**src/rtl/light_dance_ctrl.sv**
```systemverilog
// Light-dance register controller.
// On a start request it loads one of four seed patterns into an external
// shift register. It then issues a programmable number of shift steps at a
// programmable rate, and finally pulses done. Every output is a flop, so
// the next-cycle values are computed as <sig>_d and captured into <sig>_q.
module light_dance_ctrl #(
    parameter logic [7:0] SEED0 = 8'h81,
    parameter logic [7:0] SEED1 = 8'hAA,
    parameter logic [7:0] SEED2 = 8'h0F,
    parameter logic [7:0] SEED3 = 8'h01
) (
    input  logic       clk,
    input  logic       arst,
    input  logic       start,
    input  logic       stop,
    input  logic [1:0] pat_sel,
    input  logic [7:0] steps,
    input  logic [7:0] speed,
    input  logic       din_mode,
    output logic       load,
    output logic [7:0] pdata,
    output logic       shift_en,
    output logic       din,
    output logic       busy,
    output logic       done,
    output logic [7:0] step_cnt
);

    typedef enum logic [1:0] {
        S_IDLE = 2'd0,
        S_LOAD = 2'd1,
        S_RUN  = 2'd2,
        S_DONE = 2'd3
    } state_t;

    state_t     state_q, state_d;
    logic [1:0] pat_sel_q, pat_sel_d;
    logic [7:0] steps_q, steps_d;
    logic [7:0] speed_q, speed_d;
    logic       din_mode_q, din_mode_d;
    logic [7:0] presc_q, presc_d;
    logic [7:0] step_cnt_q, step_cnt_d;
    logic       load_q, load_d;
    logic [7:0] pdata_q, pdata_d;
    logic       shift_en_q, shift_en_d;
    logic       din_q, din_d;
    logic       busy_q, busy_d;
    logic       done_q, done_d;
    logic       step_s;

    // Seed pattern for a given selector.
    function automatic logic [7:0] seed_of(input logic [1:0] sel);
        logic [7:0] r;
        case (sel)
            2'd0:    r = SEED0;
            2'd1:    r = SEED1;
            2'd2:    r = SEED2;
            2'd3:    r = SEED3;
            default: r = 8'h00;
        endcase
        return r;
    endfunction

    // Next-state and next-output computation for the coming cycle.
    always_comb begin
        state_d    = state_q;
        pat_sel_d  = pat_sel_q;
        steps_d    = steps_q;
        speed_d    = speed_q;
        din_mode_d = din_mode_q;
        presc_d    = presc_q;
        step_cnt_d = step_cnt_q;
        load_d     = 1'b0;
        pdata_d    = 8'h00;
        shift_en_d = 1'b0;
        din_d      = 1'b0;
        busy_d     = 1'b0;
        done_d     = 1'b0;
        step_s     = 1'b0;

        case (state_q)
            S_IDLE: begin
                if (start && !stop) begin
                    pat_sel_d  = pat_sel;
                    steps_d    = steps;
                    speed_d    = speed;
                    din_mode_d = din_mode;
                    presc_d    = 8'd0;
                    step_cnt_d = 8'd0;
                    load_d     = 1'b1;
                    pdata_d    = seed_of(pat_sel);
                    busy_d     = 1'b1;
                    state_d    = S_LOAD;
                end else begin
                    state_d = S_IDLE;
                end
            end
            S_LOAD: begin
                if (stop) begin
                    state_d = S_IDLE;
                end else if (steps_q == 8'd0) begin
                    done_d  = 1'b1;
                    state_d = S_DONE;
                end else begin
                    // The first RUN cycle is prescaler phase 0.
                    presc_d = 8'd0;
                    busy_d  = 1'b1;
                    step_s  = (speed_q == 8'd0);
                    state_d = S_RUN;
                end
            end
            S_RUN: begin
                if (stop) begin
                    // Stop wins over a step that would land in the next cycle.
                    state_d = S_IDLE;
                end else if (shift_en_q && (step_cnt_q == steps_q)) begin
                    // The final step was issued in this cycle.
                    done_d  = 1'b1;
                    state_d = S_DONE;
                end else begin
                    presc_d = (presc_q == speed_q) ? 8'd0 : (presc_q + 8'd1);
                    busy_d  = 1'b1;
                    step_s  = ((presc_q == speed_q) ? 8'd0 : (presc_q + 8'd1)) == speed_q;
                    state_d = S_RUN;
                end
            end
            S_DONE: begin
                state_d = S_IDLE;
            end
            default: begin
                state_d = S_IDLE;
            end
        endcase

        // A step issues shift_en with the pre-increment count parity on din.
        if (step_s) begin
            shift_en_d = 1'b1;
            din_d      = din_mode_q & step_cnt_q[0];
            step_cnt_d = step_cnt_q + 8'd1;
        end else begin
            shift_en_d = 1'b0;
        end
    end

    // State, captured run parameters and registered outputs.
    always_ff @(posedge clk or negedge arst) begin
        if (!arst) begin
            state_q    <= S_IDLE;
            pat_sel_q  <= 2'd0;
            steps_q    <= 8'd0;
            speed_q    <= 8'd0;
            din_mode_q <= 1'b0;
            presc_q    <= 8'd0;
            step_cnt_q <= 8'd0;
            load_q     <= 1'b0;
            pdata_q    <= 8'h00;
            shift_en_q <= 1'b0;
            din_q      <= 1'b0;
            busy_q     <= 1'b0;
            done_q     <= 1'b0;
        end else begin
            state_q    <= state_d;
            pat_sel_q  <= pat_sel_d;
            steps_q    <= steps_d;
            speed_q    <= speed_d;
            din_mode_q <= din_mode_d;
            presc_q    <= presc_d;
            step_cnt_q <= step_cnt_d;
            load_q     <= load_d;
            pdata_q    <= pdata_d;
            shift_en_q <= shift_en_d;
            din_q      <= din_d;
            busy_q     <= busy_d;
            done_q     <= done_d;
        end
    end

    assign load     = load_q;
    assign pdata    = pdata_q;
    assign shift_en = shift_en_q;
    assign din      = din_q;
    assign busy     = busy_q;
    assign done     = done_q;
    assign step_cnt = step_cnt_q;

endmodule

```
**config.mk**
```make
export PLATFORM = asap7
export DESIGN_NAME = light_dance_ctrl
export DESIGN_NICKNAME = d
export VERILOG_FILES = /design/src/rtl/light_dance_ctrl.sv
export SDC_FILE = /design/constraint.sdc
export NUM_CORES = 1
export LEC_CHECK = 0
export ABC_AREA = 1
export BUFFER_PORTS_ARGS = -buffer_cell BUFx4_ASAP7_75t_R
export CAP_MARGIN = 30
export CORE_MARGIN = 2
export CORE_UTILIZATION = 60
export CORNER = BC
export DETAILED_ROUTE_END_ITERATION = 7
export PLACE_DENSITY = 0.94
export SLEW_MARGIN = 25
export SYNTH_ARGS = -nofsm -noshare
export SYNTH_HDL_FRONTEND = slang
export SYNTH_SLANG_ARGS = --single-unit
```
**constraint.sdc**
```tcl
# times in ps, capacitances in fF
create_clock -name clk -period 750 [get_ports clk]
set_clock_uncertainty 10 [all_clocks]
set_input_delay 112.5 -clock clk [delete_from_list [all_inputs] [get_ports clk]]
set_output_delay 112.5 -clock clk [all_outputs]
set_load 1 [all_outputs]
```
**asap7_excerpts/config.mk**
```make
# Excerpt of asap7/config.mk
# A value set with ?= is a default, which the design's own settings replace.
export DONT_USE_CELLS          = *x1p*_ASAP7* *xp*_ASAP7*
export DONT_USE_CELLS          += SDF* ICG*
export IO_PLACER_H             ?= M4
export IO_PLACER_V             ?= M5
export MIN_ROUTING_LAYER       ?= M2
export MIN_CLK_ROUTING_LAYER   ?= M4
export MAX_ROUTING_LAYER       ?= M7
```
**asap7_excerpts/tech.lef**
```lef
# Excerpt of asap7/lef/asap7_tech_1x_201209.lef
LAYER M2
  TYPE ROUTING ;
  DIRECTION HORIZONTAL ;
  WIDTH 0.018 ;
  PITCH 0.045 0.036 ;
END M2
LAYER M3
  TYPE ROUTING ;
  DIRECTION VERTICAL ;
  PITCH 0.036 ;
  WIDTH 0.018 ;
END M3
LAYER M4
  TYPE ROUTING ;
  DIRECTION HORIZONTAL ;
  PITCH 0.048 ;
  WIDTH 0.024 ;
END M4
LAYER M5
  TYPE ROUTING ;
  DIRECTION VERTICAL ;
  PITCH 0.048 ;
  WIDTH 0.024 ;
END M5
LAYER M6
  TYPE ROUTING ;
  DIRECTION HORIZONTAL ;
  PITCH 0.064 ;
  WIDTH 0.032 ;
END M6
LAYER M7
  TYPE ROUTING ;
  DIRECTION VERTICAL ;
  PITCH 0.064 ;
  WIDTH 0.032 ;
  TYPE ROUTING ;
  DIRECTION VERTICAL ;
END M7
# Excerpt of asap7/lef/asap7sc7p5t_28_R_1x_220121a.lef
SITE asap7sc7p5t
  CLASS CORE ;
  SIZE 0.054 BY 0.270 ;
END asap7sc7p5t
```
**asap7_excerpts/setRC.tcl**
```tcl
# Excerpt of asap7/setRC.tcl
# kohm/um and fF/um, for estimates until the routed wires are extracted.
set_layer_rc -layer M2 -resistance 4.62311E-02 -capacitance 1.84542E-01
set_layer_rc -layer M3 -resistance 3.63251E-02 -capacitance 1.53955E-01
set_layer_rc -layer M4 -resistance 2.03083E-02 -capacitance 1.89434E-01
set_layer_rc -layer M5 -resistance 1.93005E-02 -capacitance 1.71593E-01
set_layer_rc -layer M6 -resistance 1.18619E-02 -capacitance 1.76146E-01
set_layer_rc -layer M7 -resistance 1.25311E-02 -capacitance 1.47030E-01
set_wire_rc -signal -resistance 3.23151E-02 -capacitance 1.73323E-01
set_wire_rc -clock -resistance 5.13971E-02 -capacitance 1.44549E-01
```
**asap7_excerpts/cells.lib**
```liberty
/* Parts of the Liberty data used for synthesis and timing (excerpt, values as in the source).
   Cells: for some kinds of gate, the type with the most instances after synthesis (run 1). It also
   covers part of the worst setup path after synthesis (run 1). Delay tables are given for some arcs
   of that path. Where several tables fit an arc's edges, the slowest sets its delay; tables that
   set no delay on this path are left out. Further tables are examples, with their first few index
   points only. Units and nominal conditions, the same in each file, are given once. Other cells,
   attributes and tables are omitted. */
/* asap7/lib/NLDM/asap7sc7p5t_AO_RVT_FF_nldm_211120.lib.gz */
library (asap7sc7p5t_AO_RVT_FF_nldm_211120) {
  delay_model : table_lookup;
  capacitive_load_unit (1,ff);
  leakage_power_unit : "1pW";
  time_unit : "1ps";
  voltage_unit : "1V";
  input_threshold_pct_fall : 50;
  input_threshold_pct_rise : 50;
  nom_temperature : 0;
  nom_voltage : 0.77;
  output_threshold_pct_fall : 50;
  output_threshold_pct_rise : 50;
  slew_lower_threshold_pct_fall : 10;
  slew_lower_threshold_pct_rise : 10;
  slew_upper_threshold_pct_fall : 90;
  slew_upper_threshold_pct_rise : 90;
  operating_conditions (PVT_0P77V_0C) {
    process : 1;
    temperature : 0;
    voltage : 0.77;
  }
  lu_table_template (delay_template_7x7_x1) {
    variable_1 : input_net_transition;
    variable_2 : total_output_net_capacitance;
  }
  cell (AO21x1_ASAP7_75t_R) {
    area : 0.08748;
    pin (Y) {
      direction : output;
      function : "(A1 * A2) + (B)";
      timing () {
        related_pin : "B";
        timing_sense : positive_unate;
        timing_type : combinational;
        when : "(!A1 * A2)";
        cell_rise (delay_template_7x7_x1) {
          index_1 ("5, 10, 20, 40, 80, 160, 320");
          index_2 ("0.72, 1.44, 2.88, 5.76, 11.52, 23.04, 46.08");
          values ( \
            "10.343, 12.4777, 16.3956, 24.0208, 39.1377, 69.298, 129.574", \
            "11.8318, 13.9384, 17.8686, 25.4949, 40.6422, 70.8095, 131.094", \
            "13.9533, 16.1035, 20.0729, 27.7224, 42.8609, 73.0289, 133.312", \
            "16.7949, 18.9545, 22.9151, 30.5959, 45.7958, 75.9679, 136.258", \
            "20.3276, 22.5761, 26.5879, 34.2678, 49.4493, 79.7124, 140.036", \
            "24.4726, 26.9243, 31.0385, 38.7229, 53.9251, 84.197, 144.622", \
            "28.6874, 31.5124, 35.9731, 43.7917, 58.9716, 89.3005, 149.705" \
          );
        }
      }
    }
    pin (A1) {
      direction : input;
      capacitance : 0.620008;
    }
    pin (A2) {
      direction : input;
      capacitance : 0.634173;
    }
    pin (B) {
      direction : input;
      capacitance : 0.634463;
    }
  }
}
/* asap7/lib/NLDM/asap7sc7p5t_INVBUF_RVT_FF_nldm_220122.lib.gz */
library (asap7sc7p5t_INVBUF_RVT_FF_nldm_211120) {
  lu_table_template (delay_template_7x7_x1) {
    variable_1 : input_net_transition;
    variable_2 : total_output_net_capacitance;
  }
  cell (INVx1_ASAP7_75t_R) {
    area : 0.04374;
    leakage_power () {
      value : 32.6162;
    }
    pin (Y) {
      direction : output;
      function : "!A";
      timing () {
        related_pin : "A";
        timing_sense : negative_unate;
        timing_type : combinational;
        cell_rise (delay_template_7x7_x1) {
          index_1 ("5, 10, 20, 40, 80, 160, 320");
          index_2 ("0.72, 1.44, 2.88, 5.76, 11.52, 23.04, 46.08");
          values ( \
            "5.14806, 7.10554, 10.9386, 18.4988, 33.611, 63.8098, 124.057", \
            "6.61307, 8.77241, 12.5882, 20.1878, 35.2695, 65.3812, 125.717", \
            "8.68634, 11.5546, 16.0743, 23.6779, 38.7117, 68.7532, 129.057", \
            "11.5826, 15.3862, 21.4407, 30.6086, 45.8807, 76.0423, 136.01", \
            "15.5679, 20.7902, 28.861, 41.2033, 59.6935, 89.9615, 149.886", \
            "21.3729, 28.3053, 39.0587, 55.8996, 80.5968, 117.616, 178.899", \
            "30.1036, 39.2435, 53.6985, 75.924, 109.691, 159.007, 233.942" \
          );
        }
      }
    }
    pin (A) {
      direction : input;
      capacitance : 0.683716;
    }
  }
}
/* asap7/lib/NLDM/asap7sc7p5t_SIMPLE_RVT_FF_nldm_211120.lib.gz */
library (asap7sc7p5t_SIMPLE_RVT_FF_nldm_250407) {
  lu_table_template (delay_template_7x7) {
    variable_1 : input_net_transition;
    variable_2 : total_output_net_capacitance;
  }
  cell (NAND2x1_ASAP7_75t_R) {
    area : 0.08748;
    cell_leakage_power : 73.0228;
    leakage_power () {
      value : 73.0228;
    }
    pin (Y) {
      direction : output;
      function : "(!A) + (!B)";
      timing () {
        related_pin : "A";
        timing_sense : negative_unate;
        timing_type : combinational;
        cell_rise (delay_template_7x7) {
          index_1 ("5, 10, 20, 40, 80, 160, 320");
          index_2 ("0.72, 1.44, 2.88, 5.76, 11.52, 23.04, 46.08");
          values ( \
            "7.75494, 9.7572, 13.6493, 21.2951, 36.4812, 66.7706, 127.311", \
            "9.39398, 11.4082, 15.3268, 23.0008, 38.2052, 68.507, 129.047", \
            "12.2943, 14.6909, 18.764, 26.4519, 41.6977, 72.0438, 132.584", \
            "16.4925, 19.5726, 24.8797, 33.49, 48.736, 79.0879, 139.679", \
            "22.6271, 26.6672, 33.6571, 44.9163, 62.784, 93.2773, 153.858", \
            "31.9254, 37.2873, 46.4897, 61.2265, 84.8613, 121.191, 182.38", \
            "47.13, 54.009, 65.6682, 85.2453, 116.418, 164.373, 238.201" \
          );
        }
      }
    }
    pin (A) {
      direction : input;
      capacitance : 1.07898;
    }
    pin (B) {
      direction : input;
      capacitance : 1.08055;
    }
  }
  cell (NOR2x1_ASAP7_75t_R) {
    area : 0.08748;
    cell_leakage_power : 45.8729;
    leakage_power () {
      value : 45.8729;
    }
    pin (Y) {
      direction : output;
      function : "(!A * !B)";
    }
    pin (A) {
      direction : input;
      capacitance : 1.08944;
    }
    pin (B) {
      direction : input;
      capacitance : 1.10419;
    }
  }
}
/* asap7/lib/NLDM/asap7sc7p5t_SEQ_RVT_FF_nldm_220123.lib */
library (asap7sc7p5t_SEQ_RVT_FF_nldm_220123) {
  power_lut_template (passive_power_template_7x1) {
    variable_1 : input_transition_time;
  }
  cell (DFFASRHQNx1_ASAP7_75t_R) {
    area : 0.37908;
    leakage_power () {
      value : 190.671;
    }
    pin (QN) {
      direction : output;
      function : "IQN";
    }
    pin (CLK) {
      direction : input;
      capacitance : 0.503152;
      internal_power () {
        when : "(!D * !RESETN * !SETN * !QN)";
        rise_power (passive_power_template_7x1) {
          index_1 ("5, 10");
          values ( \
            "0.3345, 0.32966" \
          );
        }
      }
    }
    pin (D) {
      direction : input;
      capacitance : 0.623429;
    }
    pin (RESETN) {
      direction : input;
      capacitance : 0.802909;
    }
    pin (SETN) {
      direction : input;
      capacitance : 1.16446;
    }
    ff (IQN,IQNN) {
      clear : "!SETN";
      clocked_on : "CLK";
      next_state : "!D";
      preset : "!RESETN";
    }
  }
}
```
### The excerpt's cells in the synthesized netlist (run 1)

Cells by type
* NOR2x1: count 48, area of all instances 4.199 um^2
* INVx1: count 46, area of all instances 2.012 um^2
* DFFASRHQNx1: count 45, area of all instances 17.059 um^2
* NAND2x1: count 36, area of all instances 3.149 um^2
* AO21x1: count 25, area of all instances 2.187 um^2
* other types (29): count 152, area of all instances 19.698 um^2
* all cells: count 352, area of all instances 48.304 um^2

### Cell delays on the worst setup path before layout (run 1)

Ideal clock, no wire load.

* path kind: in2reg
* input arrival: 112.5 ps

Arc by arc
* INVx1: timing arc A->Y, transitions fall->rise, input transition 0.0 ps, output load 1.88 fF, arc delay 6.6 ps, output arrival 119.1 ps
* AND4x1: timing arc A->Y, transitions rise->rise, input transition 12.1 ps, output load 2.49 fF, arc delay 27.1 ps, output arrival 146.2 ps
* INVx1: timing arc A->Y, transitions rise->fall, input transition 21.2 ps, output load 5.29 fF, arc delay 20.5 ps, output arrival 166.7 ps
* NAND2x1: timing arc A->Y, transitions fall->rise, input transition 29.2 ps, output load 1.05 fF, arc delay 15.5 ps, output arrival 182.2 ps
* NOR2x1: timing arc A->Y, transitions rise->fall, input transition 16.6 ps, output load 6.36 fF, arc delay 24.0 ps, output arrival 206.2 ps
* INVx2: timing arc A->Y, transitions fall->rise, input transition 36.3 ps, output load 6.67 fF, arc delay 21.6 ps, output arrival 227.8 ps
* AND4x1: timing arc A->Y, transitions rise->rise, input transition 27.6 ps, output load 0.63 fF, arc delay 23.8 ps, output arrival 251.6 ps
* AO21x1: timing arc B->Y, transitions rise->rise, input transition 10.3 ps, output load 0.62 fF, arc delay 11.6 ps, output arrival 263.2 ps

* arrival time: 263.2 ps
* required time: 725.2 ps
* path slack: 462.0 ps

==> results.sh, run 1 <==
export IMPL_dpl_cell_count=486
export IMPL_initial_utilization_pct=62.7
export IMPL_grt_max_degree=46
export IMPL_synth_async_reset_ratio_pct=100
export IMPL_num_vias=3140
export IMPL_tritoncts="built"
export IMPL_regArea_um2=17.1
export IMPL_p_clk_share_pct=19.7
export IMPL_first_global_vias=2964
export IMPL_path_clk_slew_ps=33
export IMPL_rr_worst_depth=11
export IMPL_cts_sinks=45
export IMPL_stdcell_area_um2=55.3
export IMPL_wl_um=850
export IMPL_cp_num_buf_inv=0
export IMPL_die_area_um2=168
export IMPL_final_period_utilization_pct=40.0
export IMPL_global_route_wire_length_before_repair_um=1400
export IMPL_postCtsHoldBufs=0
export IMPL_reg2reg_to="step_cnt[1]"
export IMPL_synthesis_area_um2=48.3
export IMPL_slew_viol_final=0
export IMPL_number_of_distinct_library_cells_after_synthesis=34
export IMPL_switching_power_mw=0.102
export IMPL_postSynthCellCount=352
export IMPL_power_share_sequential_pct=37.1
export IMPL_p_leak_nw=29.4
export IMPL_clk_path_buf_depth=2
export IMPL_final_hold_viol_count=0
export IMPL_drc=0
export IMPL_postSynthAreaPerCell_um2=0.137
export IMPL_grt_overflow_total=0
export IMPL_post_dp_hpwl_um=702
export IMPL_num_nets_final=452
export IMPL_std_cell_rows=32
export IMPL_cts_root_buffer="BUFx2_ASAP7_75t_R"
export IMPL_gr_usage_all_layers_pct=6.38
export IMPL_fillCellCount=385
export IMPL_detail_route_wl_per_cell_um=1.72
export IMPL_clock_latency_reported_for_the_late_side_of_the_worst_skew_pair_ps=44
export IMPL_critical_path_cell_chain="XNOR2x1, NAND2x2, NOR2x2, NAND2x2, OAI21x1, NOR2x2, XOR2x1, NAND2x2, OAI21x1, NAND2x1, OAI21x1"
export IMPL_num_antenna_cells=0
export IMPL_run_status="finished clean"
export IMPL_peakVddDrop_mv=1.34
export IMPL_htree_num_levels=2
export IMPL_power_switching_fraction_pct=42.0
export IMPL_wire_length_on_m2_um=301
export IMPL_holdWs_ps=33.4
export IMPL_floorplan_die_height_um=13.0
export IMPL_setup_viol=0
export IMPL_wl_m3_um=418
export IMPL_worst_setup_path_type="reg2reg"
export IMPL_hold_path_depth=1
export IMPL_timing_critical_path_arrival_ps=320
export IMPL_timing_rr_start="presc_q[0]"
export IMPL_synth_seq_area_share_pct=35.3
export IMPL_crit_fanout=9
export IMPL_fmax_ghz=3.33
export IMPL_required_ps=770
export IMPL_area_growth_syn_to_layout_pct=14.5
export IMPL_cts_setup_buffers=0
export IMPL_yosysWarnings=1
export IMPL_timing_reg2reg_setup_slack_ps=450
export IMPL_start_kind="register"
export IMPL_cts_resized=0
export IMPL_unrepaired_setup_endpoints_after_global_routing="false"
export IMPL_drt_pass1_iter_count=4
export IMPL_detailed_place_area_um2=54.6
export IMPL_hp_start="step_cnt[3]"
export IMPL_multiInputGateArea_um2=27.3
export IMPL_synth_ff_latch_count=45
export IMPL_layout_drive_gt1_share_pct=25.6
export IMPL_topmost_layer_with_routed_signal_wires="M5"
export IMPL_max_cap_violations=0
export IMPL_slew_headroom_pct=63.9
export IMPL_final_common_cell="NOR2x1_ASAP7_75t_R"
export IMPL_die_width_um=13.0
export IMPL_final_setup_tns_ps=0
export IMPL_place_port_buffers=41
export IMPL_worstSetupStartpoint="presc_q[0]"
export IMPL_drt_first_iter_violations=136
export IMPL_min_path_type="reg2reg"
export IMPL_vias_per_instance=6.36
export IMPL_timing_critical_path_slowest_cell_delay_ps=73
export IMPL_ant_nets=0
export IMPL_timing_critical_path_max_delay_family="simple AND/OR/NAND/NOR gates"
export IMPL_tritoncts_num_buffers=5
export IMPL_p_int_mw=0.140
export IMPL_min_delay_worst_endpoint="step_cnt[3]"
export IMPL_cpMaxStageDelayCell="DFFASRHQNx1_ASAP7_75t_R"
export IMPL_max_slew_worst_pin_slew_ps=116
export IMPL_io_pins=44
export IMPL_final_min_clock_period_ps=300
export IMPL_core_area_um2=77.0
export IMPL_final_cell_mix="NOR2x1_ASAP7_75t_R, INVx1_ASAP7_75t_R, DFFASRHQNx1_ASAP7_75t_R, TIEHIx1_ASAP7_75t_R, BUFx4_ASAP7_75t_R"
export IMPL_power_density_cell_area_mw_per_mm2=4370
export IMPL_element_type_at_the_critical_path_end="register"
export IMPL_gpl_final_weighted_congestion=0.583
export IMPL_layout_cells_non_filler=494
export IMPL_routed_wl_m4_um=94
export IMPL_p_comb_share_pct=43.2
export IMPL_synth_flop_cell="DFFASRHQNx1_ASAP7_75t_R"
-- how the worst max path moves through the flow --
stage	end	slack [ps]	cells after the start
after detailed placement	presc_q[5]	431	10
final	step_cnt[1]	450	11
after global placement	presc_q[4]	436	10
after floorplan	presc_q[4]	462	8
after global routing	step_cnt[1]	440	11
after CTS	step_cnt[1]	452	11
-- kinds of logic after synthesis --
| group | after synthesis | synth area share, % |
|---|---|---|
| AO/OA/AOI/OAI | 60 | 13.2 |
| other | 2 | 0.181 |
| flip-flops | 45 | 35.3 |
| AND/OR/NAND/NOR | 138 | 28.9 |
| buffers and inverters | 64 | 7.97 |
| XOR/XNOR | 43 | 14.5 |
-- power groups by stage --
stage               clock network, mW  logic (mW)  registers, mW
floorplan                           0       0.105         0.0824
global placement                    0       0.102         0.0912
detailed placement                  0       0.104         0.0916
CTS                            0.0476       0.104         0.0898
global route                   0.0504       0.109         0.0907
finish                         0.0475       0.104         0.0897
-- cell type report --
class                      instances  share of cell area [%]
tie                               47                    3.72
inverter                          47                    3.74
clock inverter                     2                   0.290
timing repair buffer              42                    7.72
multi-input combinational        241                    49.4
clock buffer                       6                   0.975
sequential                        45                    30.8
tap                               64                    3.37
-- cell usage after synthesis (all sizes together) (2+ instances only) --
cell type / instances / area, um2
OAI21: 21 / 2.45
AND2: 4 / 0.350
AO21: 25 / 2.19
DFFASRHQN: 45 / 17.1
AND3: 9 / 0.787
AOI21: 10 / 1.17
XOR2: 34 / 5.48
NOR2: 54 / 5.07
OR2: 2 / 0.175
BUF: 17 / 1.78
NAND2: 46 / 4.61
AND4: 6 / 0.612
XNOR2: 9 / 1.53
OR4: 7 / 0.714
NAND3: 7 / 1.25
INV: 47 / 2.07
-- metal layers --
layer  vias up  track usage, %
M1        1192               -
M2        1718            14.3
M3         202            12.7
M4          28            1.86
M5           0            2.39
M6           0               0
M7           -               0
-- flip-flops by register name, summed over array words and instances, names as in the netlist --
name	count
presc_q	8
speed_q	8
step_cnt	8
steps_q	8
pdata	5
state_q	2
busy	1
din	1
din_mode_q	1
done	1
load	1
shift_en	1
-- through the flow --
step | util, % | worst slack [ps] | total power [mW]
after CTS | 71.9 | 452 | 0.242
after floorplan | - | 462 | 0.187
after global placement | 71.0 | 436 | 0.194
final | 71.9 | 450 | 0.242
after detailed placement | 71.0 | 431 | 0.196
after global routing | 71.9 | 440 | 0.250
No activity file was read; power rests on OpenSTA's default activity.
==> run 2: changes to the inputs <==
--- a/config.mk
+++ b/config.mk
@@ -9,10 +9,10 @@
 export BUFFER_PORTS_ARGS = -buffer_cell BUFx4_ASAP7_75t_R
 export CAP_MARGIN = 30
 export CORE_MARGIN = 2
-export CORE_UTILIZATION = 60
+export CORE_UTILIZATION = 54
 export CORNER = BC
 export DETAILED_ROUTE_END_ITERATION = 7
-export PLACE_DENSITY = 0.94
+export PLACE_DENSITY = 0.9
 export SLEW_MARGIN = 25
 export SYNTH_ARGS = -nofsm -noshare
 export SYNTH_HDL_FRONTEND = slang
==> constraint.sdc (replaced) <==
# times in ps, capacitances in fF
create_clock -name clk -period 255 [get_ports clk]
set_clock_uncertainty 10 [all_clocks]
set_input_delay 38.25 -clock clk [delete_from_list [all_inputs] [get_ports clk]]
set_output_delay 38.25 -clock clk [all_outputs]
set_load 1 [all_outputs]
==> results.sh, run 2 (same netlist as run 1, synthesis figures left out) <==
export IMPL_run_status="finished with violations"
export IMPL_violations_in_the_final_reports="setup timing"
export IMPL_first_global_vias=3130
export IMPL_start_kind="register"
export IMPL_timing_rr_start="presc_q[3]"
export IMPL_path_clk_slew_ps=29
export IMPL_holdWs_ps=2.63
export IMPL_min_delay_worst_endpoint="speed_q[2]"
export IMPL_detail_route_wl_per_cell_um=1.70
export IMPL_grt_max_degree=46
export IMPL_min_path_type="in2reg"
export IMPL_post_dp_hpwl_um=761
export IMPL_area_growth_syn_to_layout_pct=25.1
export IMPL_p_clk_share_pct=16.6
export IMPL_required_ps=272
export IMPL_drc=0
export IMPL_wl_um=944
export IMPL_peakVddDrop_mv=4.03
export IMPL_final_period_utilization_pct=106
export IMPL_vias_per_instance=6.09
export IMPL_place_port_buffers=41
export IMPL_p_comb_share_pct=49.6
export IMPL_element_type_at_the_critical_path_end="register"
export IMPL_setup_ws_ps=-16.0
export IMPL_worst_setup_path_type="reg2reg"
export IMPL_global_route_wire_length_before_repair_um=1530
export IMPL_die_area_um2=181
export IMPL_setup_viol=10
export IMPL_drt_pass1_iter_count=4
export IMPL_fmax_ghz=3.69
export IMPL_ant_nets=0
export IMPL_final_setup_tns_ps=-134
export IMPL_rr_worst_depth=12
export IMPL_hold_path_depth=2
export IMPL_num_nets_final=510
export IMPL_io_pins=44
export IMPL_crit_fanout=8
export IMPL_detailed_place_area_um2=58.1
export IMPL_reg2reg_to="step_cnt[7]"
export IMPL_worstSetupStartpoint="presc_q[3]"
export IMPL_max_cap_violations=0
export IMPL_tritoncts="built"
export IMPL_total_power_mw=0.734
export IMPL_htree_num_levels=2
export IMPL_power_switching_fraction_pct=42.2
export IMPL_gr_usage_all_layers_pct=6.42
export IMPL_clk_path_buf_depth=2
export IMPL_multiInputGateArea_um2=27.4
export IMPL_stdcell_area_um2=60.4
export IMPL_slew_headroom_pct=64.4
export IMPL_timing_critical_path_arrival_ps=288
export IMPL_power_share_sequential_pct=33.8
export IMPL_layout_drive_gt1_share_pct=34.7
export IMPL_cts_root_buffer="BUFx2_ASAP7_75t_R"
export IMPL_cts_sinks=45
export IMPL_drt_first_iter_violations=113
export IMPL_p_int_mw=0.424
export IMPL_num_antenna_cells=0
export IMPL_die_width_um=13.5
export IMPL_initial_utilization_pct=56.0
export IMPL_final_hold_viol_count=0
export IMPL_gpl_final_weighted_congestion=0.630
export IMPL_timing_reg2reg_setup_slack_ps=-16
export IMPL_unrepaired_setup_endpoints_after_global_routing="true"
export IMPL_std_cell_rows=34
export IMPL_clock_latency_reported_for_the_late_side_of_the_worst_skew_pair_ps=42
export IMPL_dp_worst_setup_slack_ps=-10.0
export IMPL_num_vias=3381
export IMPL_switching_power_mw=0.310
export IMPL_final_cell_mix="NOR2x1_ASAP7_75t_R, INVx1_ASAP7_75t_R, DFFASRHQNx1_ASAP7_75t_R, TIEHIx1_ASAP7_75t_R, BUFx4_ASAP7_75t_R"
export IMPL_grt_overflow_total=0
export IMPL_power_density_cell_area_mw_per_mm2=12100
export IMPL_final_min_clock_period_ps=271
export IMPL_max_slew_worst_pin_slew_ps=114
export IMPL_final_common_cell="NOR2x1_ASAP7_75t_R"
export IMPL_regArea_um2=17.1
export IMPL_fillCellCount=411
export IMPL_p_leak_nw=35.7
export IMPL_floorplan_die_height_um=13.5
export IMPL_slew_viol_final=0
export IMPL_tritoncts_num_buffers=5
export IMPL_core_area_um2=86.3
export IMPL_hp_start="speed[2]"
[run 2: repair_timing]
| item | 4_1_cts | 5_1_grt |
|---|---|---|
| hold endpoints to repair | 12 | 14 |
| setup buffers | 5 | 1 |
| resized for setup | 1 | 0 |
| pin swaps | 11 | 1 |
| cloned | 0 | 0 |
| hold buffers | 2 | 14 |
| setup endpoints to repair | 10 | 10 |
[run 2: critical path, cell delays in order, from the launching register on]
cell and delay [ps]:
DFFASRHQNx1_ASAP7_75t_R 56, NOR2x1_ASAP7_75t_R 21, NAND3x1_ASAP7_75t_R 25, NOR2x1_ASAP7_75t_R 16, NAND2x1_ASAP7_75t_R 16, NOR2x1_ASAP7_75t_R 20
INVx1_ASAP7_75t_R 13, NAND3x1_ASAP7_75t_R 11, NAND2x1_ASAP7_75t_R 12, NOR2x1_ASAP7_75t_R 12, AOI21x1_ASAP7_75t_R 13, NAND2x2_ASAP7_75t_R 16
OAI21x1_ASAP7_75t_R 13
[run 2: cell type report]
class / instances / share of cell area [%]
clock inverter: 2 / 0.290
inverter: 47 / 3.43
clock buffer: 5 / 0.603
timing repair buffer: 100 / 15.4
tap: 68 / 3.28
multi-input combinational: 241 / 45.4
tie: 47 / 3.40
sequential: 45 / 28.2
[run 2: power groups by stage]
| stage | Combinational (mW) | Sequential [mW] | Clock (mW) |
|---|---|---|---|
| 2_1_floorplan | 0.310 | 0.242 | 0 |
| 4_1_cts | 0.358 | 0.248 | 0.124 |
| 5_1_grt | 0.378 | 0.250 | 0.132 |
| 6_report | 0.364 | 0.248 | 0.122 |
| 3_3_place_gp | 0.348 | 0.253 | 0 |
| 3_5_place_dp | 0.354 | 0.253 | 0 |
[run 2: layer usage]
| metal | wire length [um] | vias up | track usage [%] | part of all wire [%] |
|---|---|---|---|---|
| M7 | 0 | - | 0 | 0 |
| M6 | 0 | 0 | 0 | 0 |
| M5 | 31 | 0 | 1.84 | 3.3 |
| M4 | 107 | 28 | 2.02 | 11 |
| M3 | 476 | 226 | 13.1 | 50 |
| M2 | 328 | 1814 | 14.2 | 35 |
| M1 | - | 1313 | - | - |
[run 2: worst max path at each step]
stage                       end  slack [ps]  cells after the start
floorplan           step_cnt[1]          -6                     11
global placement    step_cnt[3]          -7                     13
detailed placement  step_cnt[4]         -10                     13
CTS                 step_cnt[7]         -11                     13
global route        step_cnt[4]         -22                     14
finish              step_cnt[7]         -16                     12
[run 2: stage by stage]
stage                     instances  util [%]
after floorplan                 397         -
after global placement          526      67.4
after detailed placement        526      67.4
after CTS                       540      68.8
after global routing            555      70.0
final                           555      70.0
==> run 3: changes to the inputs <==
--- a/config.mk
+++ b/config.mk
@@ -8,11 +8,12 @@
 export ABC_AREA = 1
 export BUFFER_PORTS_ARGS = -buffer_cell BUFx4_ASAP7_75t_R
 export CAP_MARGIN = 30
+export CORE_ASPECT_RATIO = 1.5
 export CORE_MARGIN = 2
-export CORE_UTILIZATION = 54
+export CORE_UTILIZATION = 59
 export CORNER = BC
 export DETAILED_ROUTE_END_ITERATION = 7
-export PLACE_DENSITY = 0.9
+export PLACE_DENSITY = 0.93
 export SLEW_MARGIN = 25
 export SYNTH_ARGS = -nofsm -noshare
 export SYNTH_HDL_FRONTEND = slang
==> constraint.sdc (replaced) <==
# times in ps, capacitances in fF
create_clock -name clk -period 260 [get_ports clk]
set_clock_uncertainty 10 [all_clocks]
set_input_delay 39 -clock clk [delete_from_list [all_inputs] [get_ports clk]]
set_output_delay 39 -clock clk [all_outputs]
set_load 1 [all_outputs]
==> results.sh, run 3 (same netlist as run 1, synthesis figures left out) <==
export IMPL_run_status="finished with violations"
export IMPL_violations_in_the_final_reports="setup timing"
export IMPL_final_period_utilization_pct=104
export IMPL_clk_path_buf_depth=2
export IMPL_drt_pass1_iter_count=4
export IMPL_layout_drive_gt1_share_pct=34.0
export IMPL_max_cap_violations=0
export IMPL_p_leak_nw=35.9
export IMPL_htree_num_levels=2
export IMPL_slew_headroom_pct=71.7
export IMPL_wl_m3_um=616
export IMPL_std_cell_rows=40
export IMPL_total_power_mw=0.756
export IMPL_detail_route_wl_per_cell_um=1.77
export IMPL_timing_critical_path_max_delay_family="simple AND/OR/NAND/NOR gates"
export IMPL_timing_critical_path_arrival_ps=288
export IMPL_max_slew_worst_pin_slew_ps=90.6
export IMPL_holdWs_ps=2.82
export IMPL_final_min_clock_period_ps=269
export IMPL_die_area_um2=172
export IMPL_setup_ws_ps=-9.31
export IMPL_clock_latency_reported_for_the_late_side_of_the_worst_skew_pair_ps=43
export IMPL_cts_root_buffer="BUFx4_ASAP7_75t_R"
export IMPL_grt_overflow_total=0
export IMPL_area_growth_syn_to_layout_pct=25.4
export IMPL_dp_worst_setup_slack_ps=-3.74
export IMPL_critical_path_cell_chain="NOR2x1, NAND3x1, NOR2x1, NAND2x1, NOR2x1, INVx1, NAND3x1, NAND2x1, NOR2x1, AOI21x1, NAND2x2, OAI21x1"
export IMPL_place_port_buffers=41
export IMPL_drc=0
export IMPL_post_dp_hpwl_um=817
export IMPL_peakVddDrop_mv=5.08
export IMPL_crit_fanout=8
export IMPL_wire_length_on_m2_um=253
export IMPL_cp_num_buf_inv=1
export IMPL_drt_first_iter_violations=92
export IMPL_num_antenna_cells=0
export IMPL_floorplan_die_height_um=15.1
export IMPL_cpMostUsedCell="NOR2x1_ASAP7_75t_R"
export IMPL_tritoncts="built"
export IMPL_core_area_um2=78.7
export IMPL_required_ps=279
export IMPL_gr_usage_all_layers_pct=7.31
export IMPL_slew_viol_final=0
export IMPL_detailed_place_area_um2=58.9
export IMPL_element_type_at_the_critical_path_end="register"
export IMPL_initial_utilization_pct=61.4
export IMPL_die_width_um=11.4
export IMPL_routed_wl_m4_um=65
export IMPL_vias_per_instance=6.00
export IMPL_grt_max_degree=46
export IMPL_worst_setup_path_type="reg2reg"
export IMPL_dpl_cell_count=543
export IMPL_power_density_cell_area_mw_per_mm2=12500
export IMPL_wl_um=991
export IMPL_setup_viol=10
export IMPL_final_hold_viol_count=0
export IMPL_gpl_final_weighted_congestion=0.610
export IMPL_unrepaired_setup_endpoints_after_global_routing="true"
export IMPL_final_common_cell="NOR2x1_ASAP7_75t_R"
export IMPL_num_nets_final=502
export IMPL_tritoncts_num_buffers=5
export IMPL_path_clk_slew_ps=18
export IMPL_first_global_vias=3381
export IMPL_num_vias=3353
export IMPL_fmax_ghz=3.71
export IMPL_final_setup_tns_ps=-70.1
export IMPL_final_cell_mix="NOR2x1_ASAP7_75t_R, BUFx4_ASAP7_75t_R, BUFx3_ASAP7_75t_R"
export IMPL_start_kind="register"
export IMPL_cpMaxStageDelayCell="DFFASRHQNx1_ASAP7_75t_R"
export IMPL_cts_sinks=45
export IMPL_postLayoutCoreUtil_pct=76.9
export IMPL_min_path_type="in2reg"
export IMPL_layout_cells_non_filler=559
export IMPL_timing_critical_path_slowest_cell_delay_ps=57
export IMPL_global_route_wire_length_before_repair_um=1590
export IMPL_ant_nets=0
export IMPL_stdcell_area_um2=60.6
export IMPL_io_pins=44
[run 3: cell types whose count changed in the layout (fill, tap and decap cells not counted), sizes merged]
cell,change
BUF,-6
INV,-2
[run 3: routing by layer]
layer / track usage [%] / part of all wire (%) / vias to the layer above
M7: 0 / 0 / -
M6: 0 / 0 / 0
M5: 2.99 / 5.5 / 0
M4: 1.80 / 6.6 / 55
M3: 18.5 / 62 / 180
M2: 11.4 / 26 / 1823
M1: - / - / 1295
[run 3: repair_timing]
action / in CTS / in global routing
resized for setup: 0 / 3
pin swaps: 1 / 5
hold buffers: 2 / 0
setup endpoints to repair: 8 / 10
setup buffers: 4 / 3
endpoints found under the hold margin: 12 / 0
[run 3: power by group]
| part | switching, mW | leakage [nW] | total, mW | internal [mW] |
|---|---|---|---|---|
| combinational | 0.188 | 30.5 | 0.367 | 0.179 |
| clock | 0.0790 | 0.576 | 0.147 | 0.0684 |
| sequential | 0.0315 | 4.79 | 0.242 | 0.211 |
| total | 0.298 | 35.9 | 0.756 | 0.458 |
[run 3: worst paths after layout]
path	startpoint	endpoint	slack [ps]	cells after the start
min in group asynchronous	arst	steps_q[3]	10	2
max in group asynchronous	arst	din_mode_q	208	2
worst max-delay path	presc_q[3]	step_cnt[0]	-9	12
worst min-delay path	speed[3]	speed_q[3]	3	2
worst max register to register	presc_q[3]	step_cnt[0]	-9	12
worst min register to register	step_cnt[6]	step_cnt[6]	33	1
[run 3: cell type report]
cell class	instances	area, um2
Multi-Input combinational cell	241	27.5
Fill cell	354	18.2
Sequential cell	45	17.1
Timing Repair Buffer	92	8.79
Tap cell	80	2.33
Inverter	47	2.08
Tie cell	47	2.06
Clock buffer	7	0.758
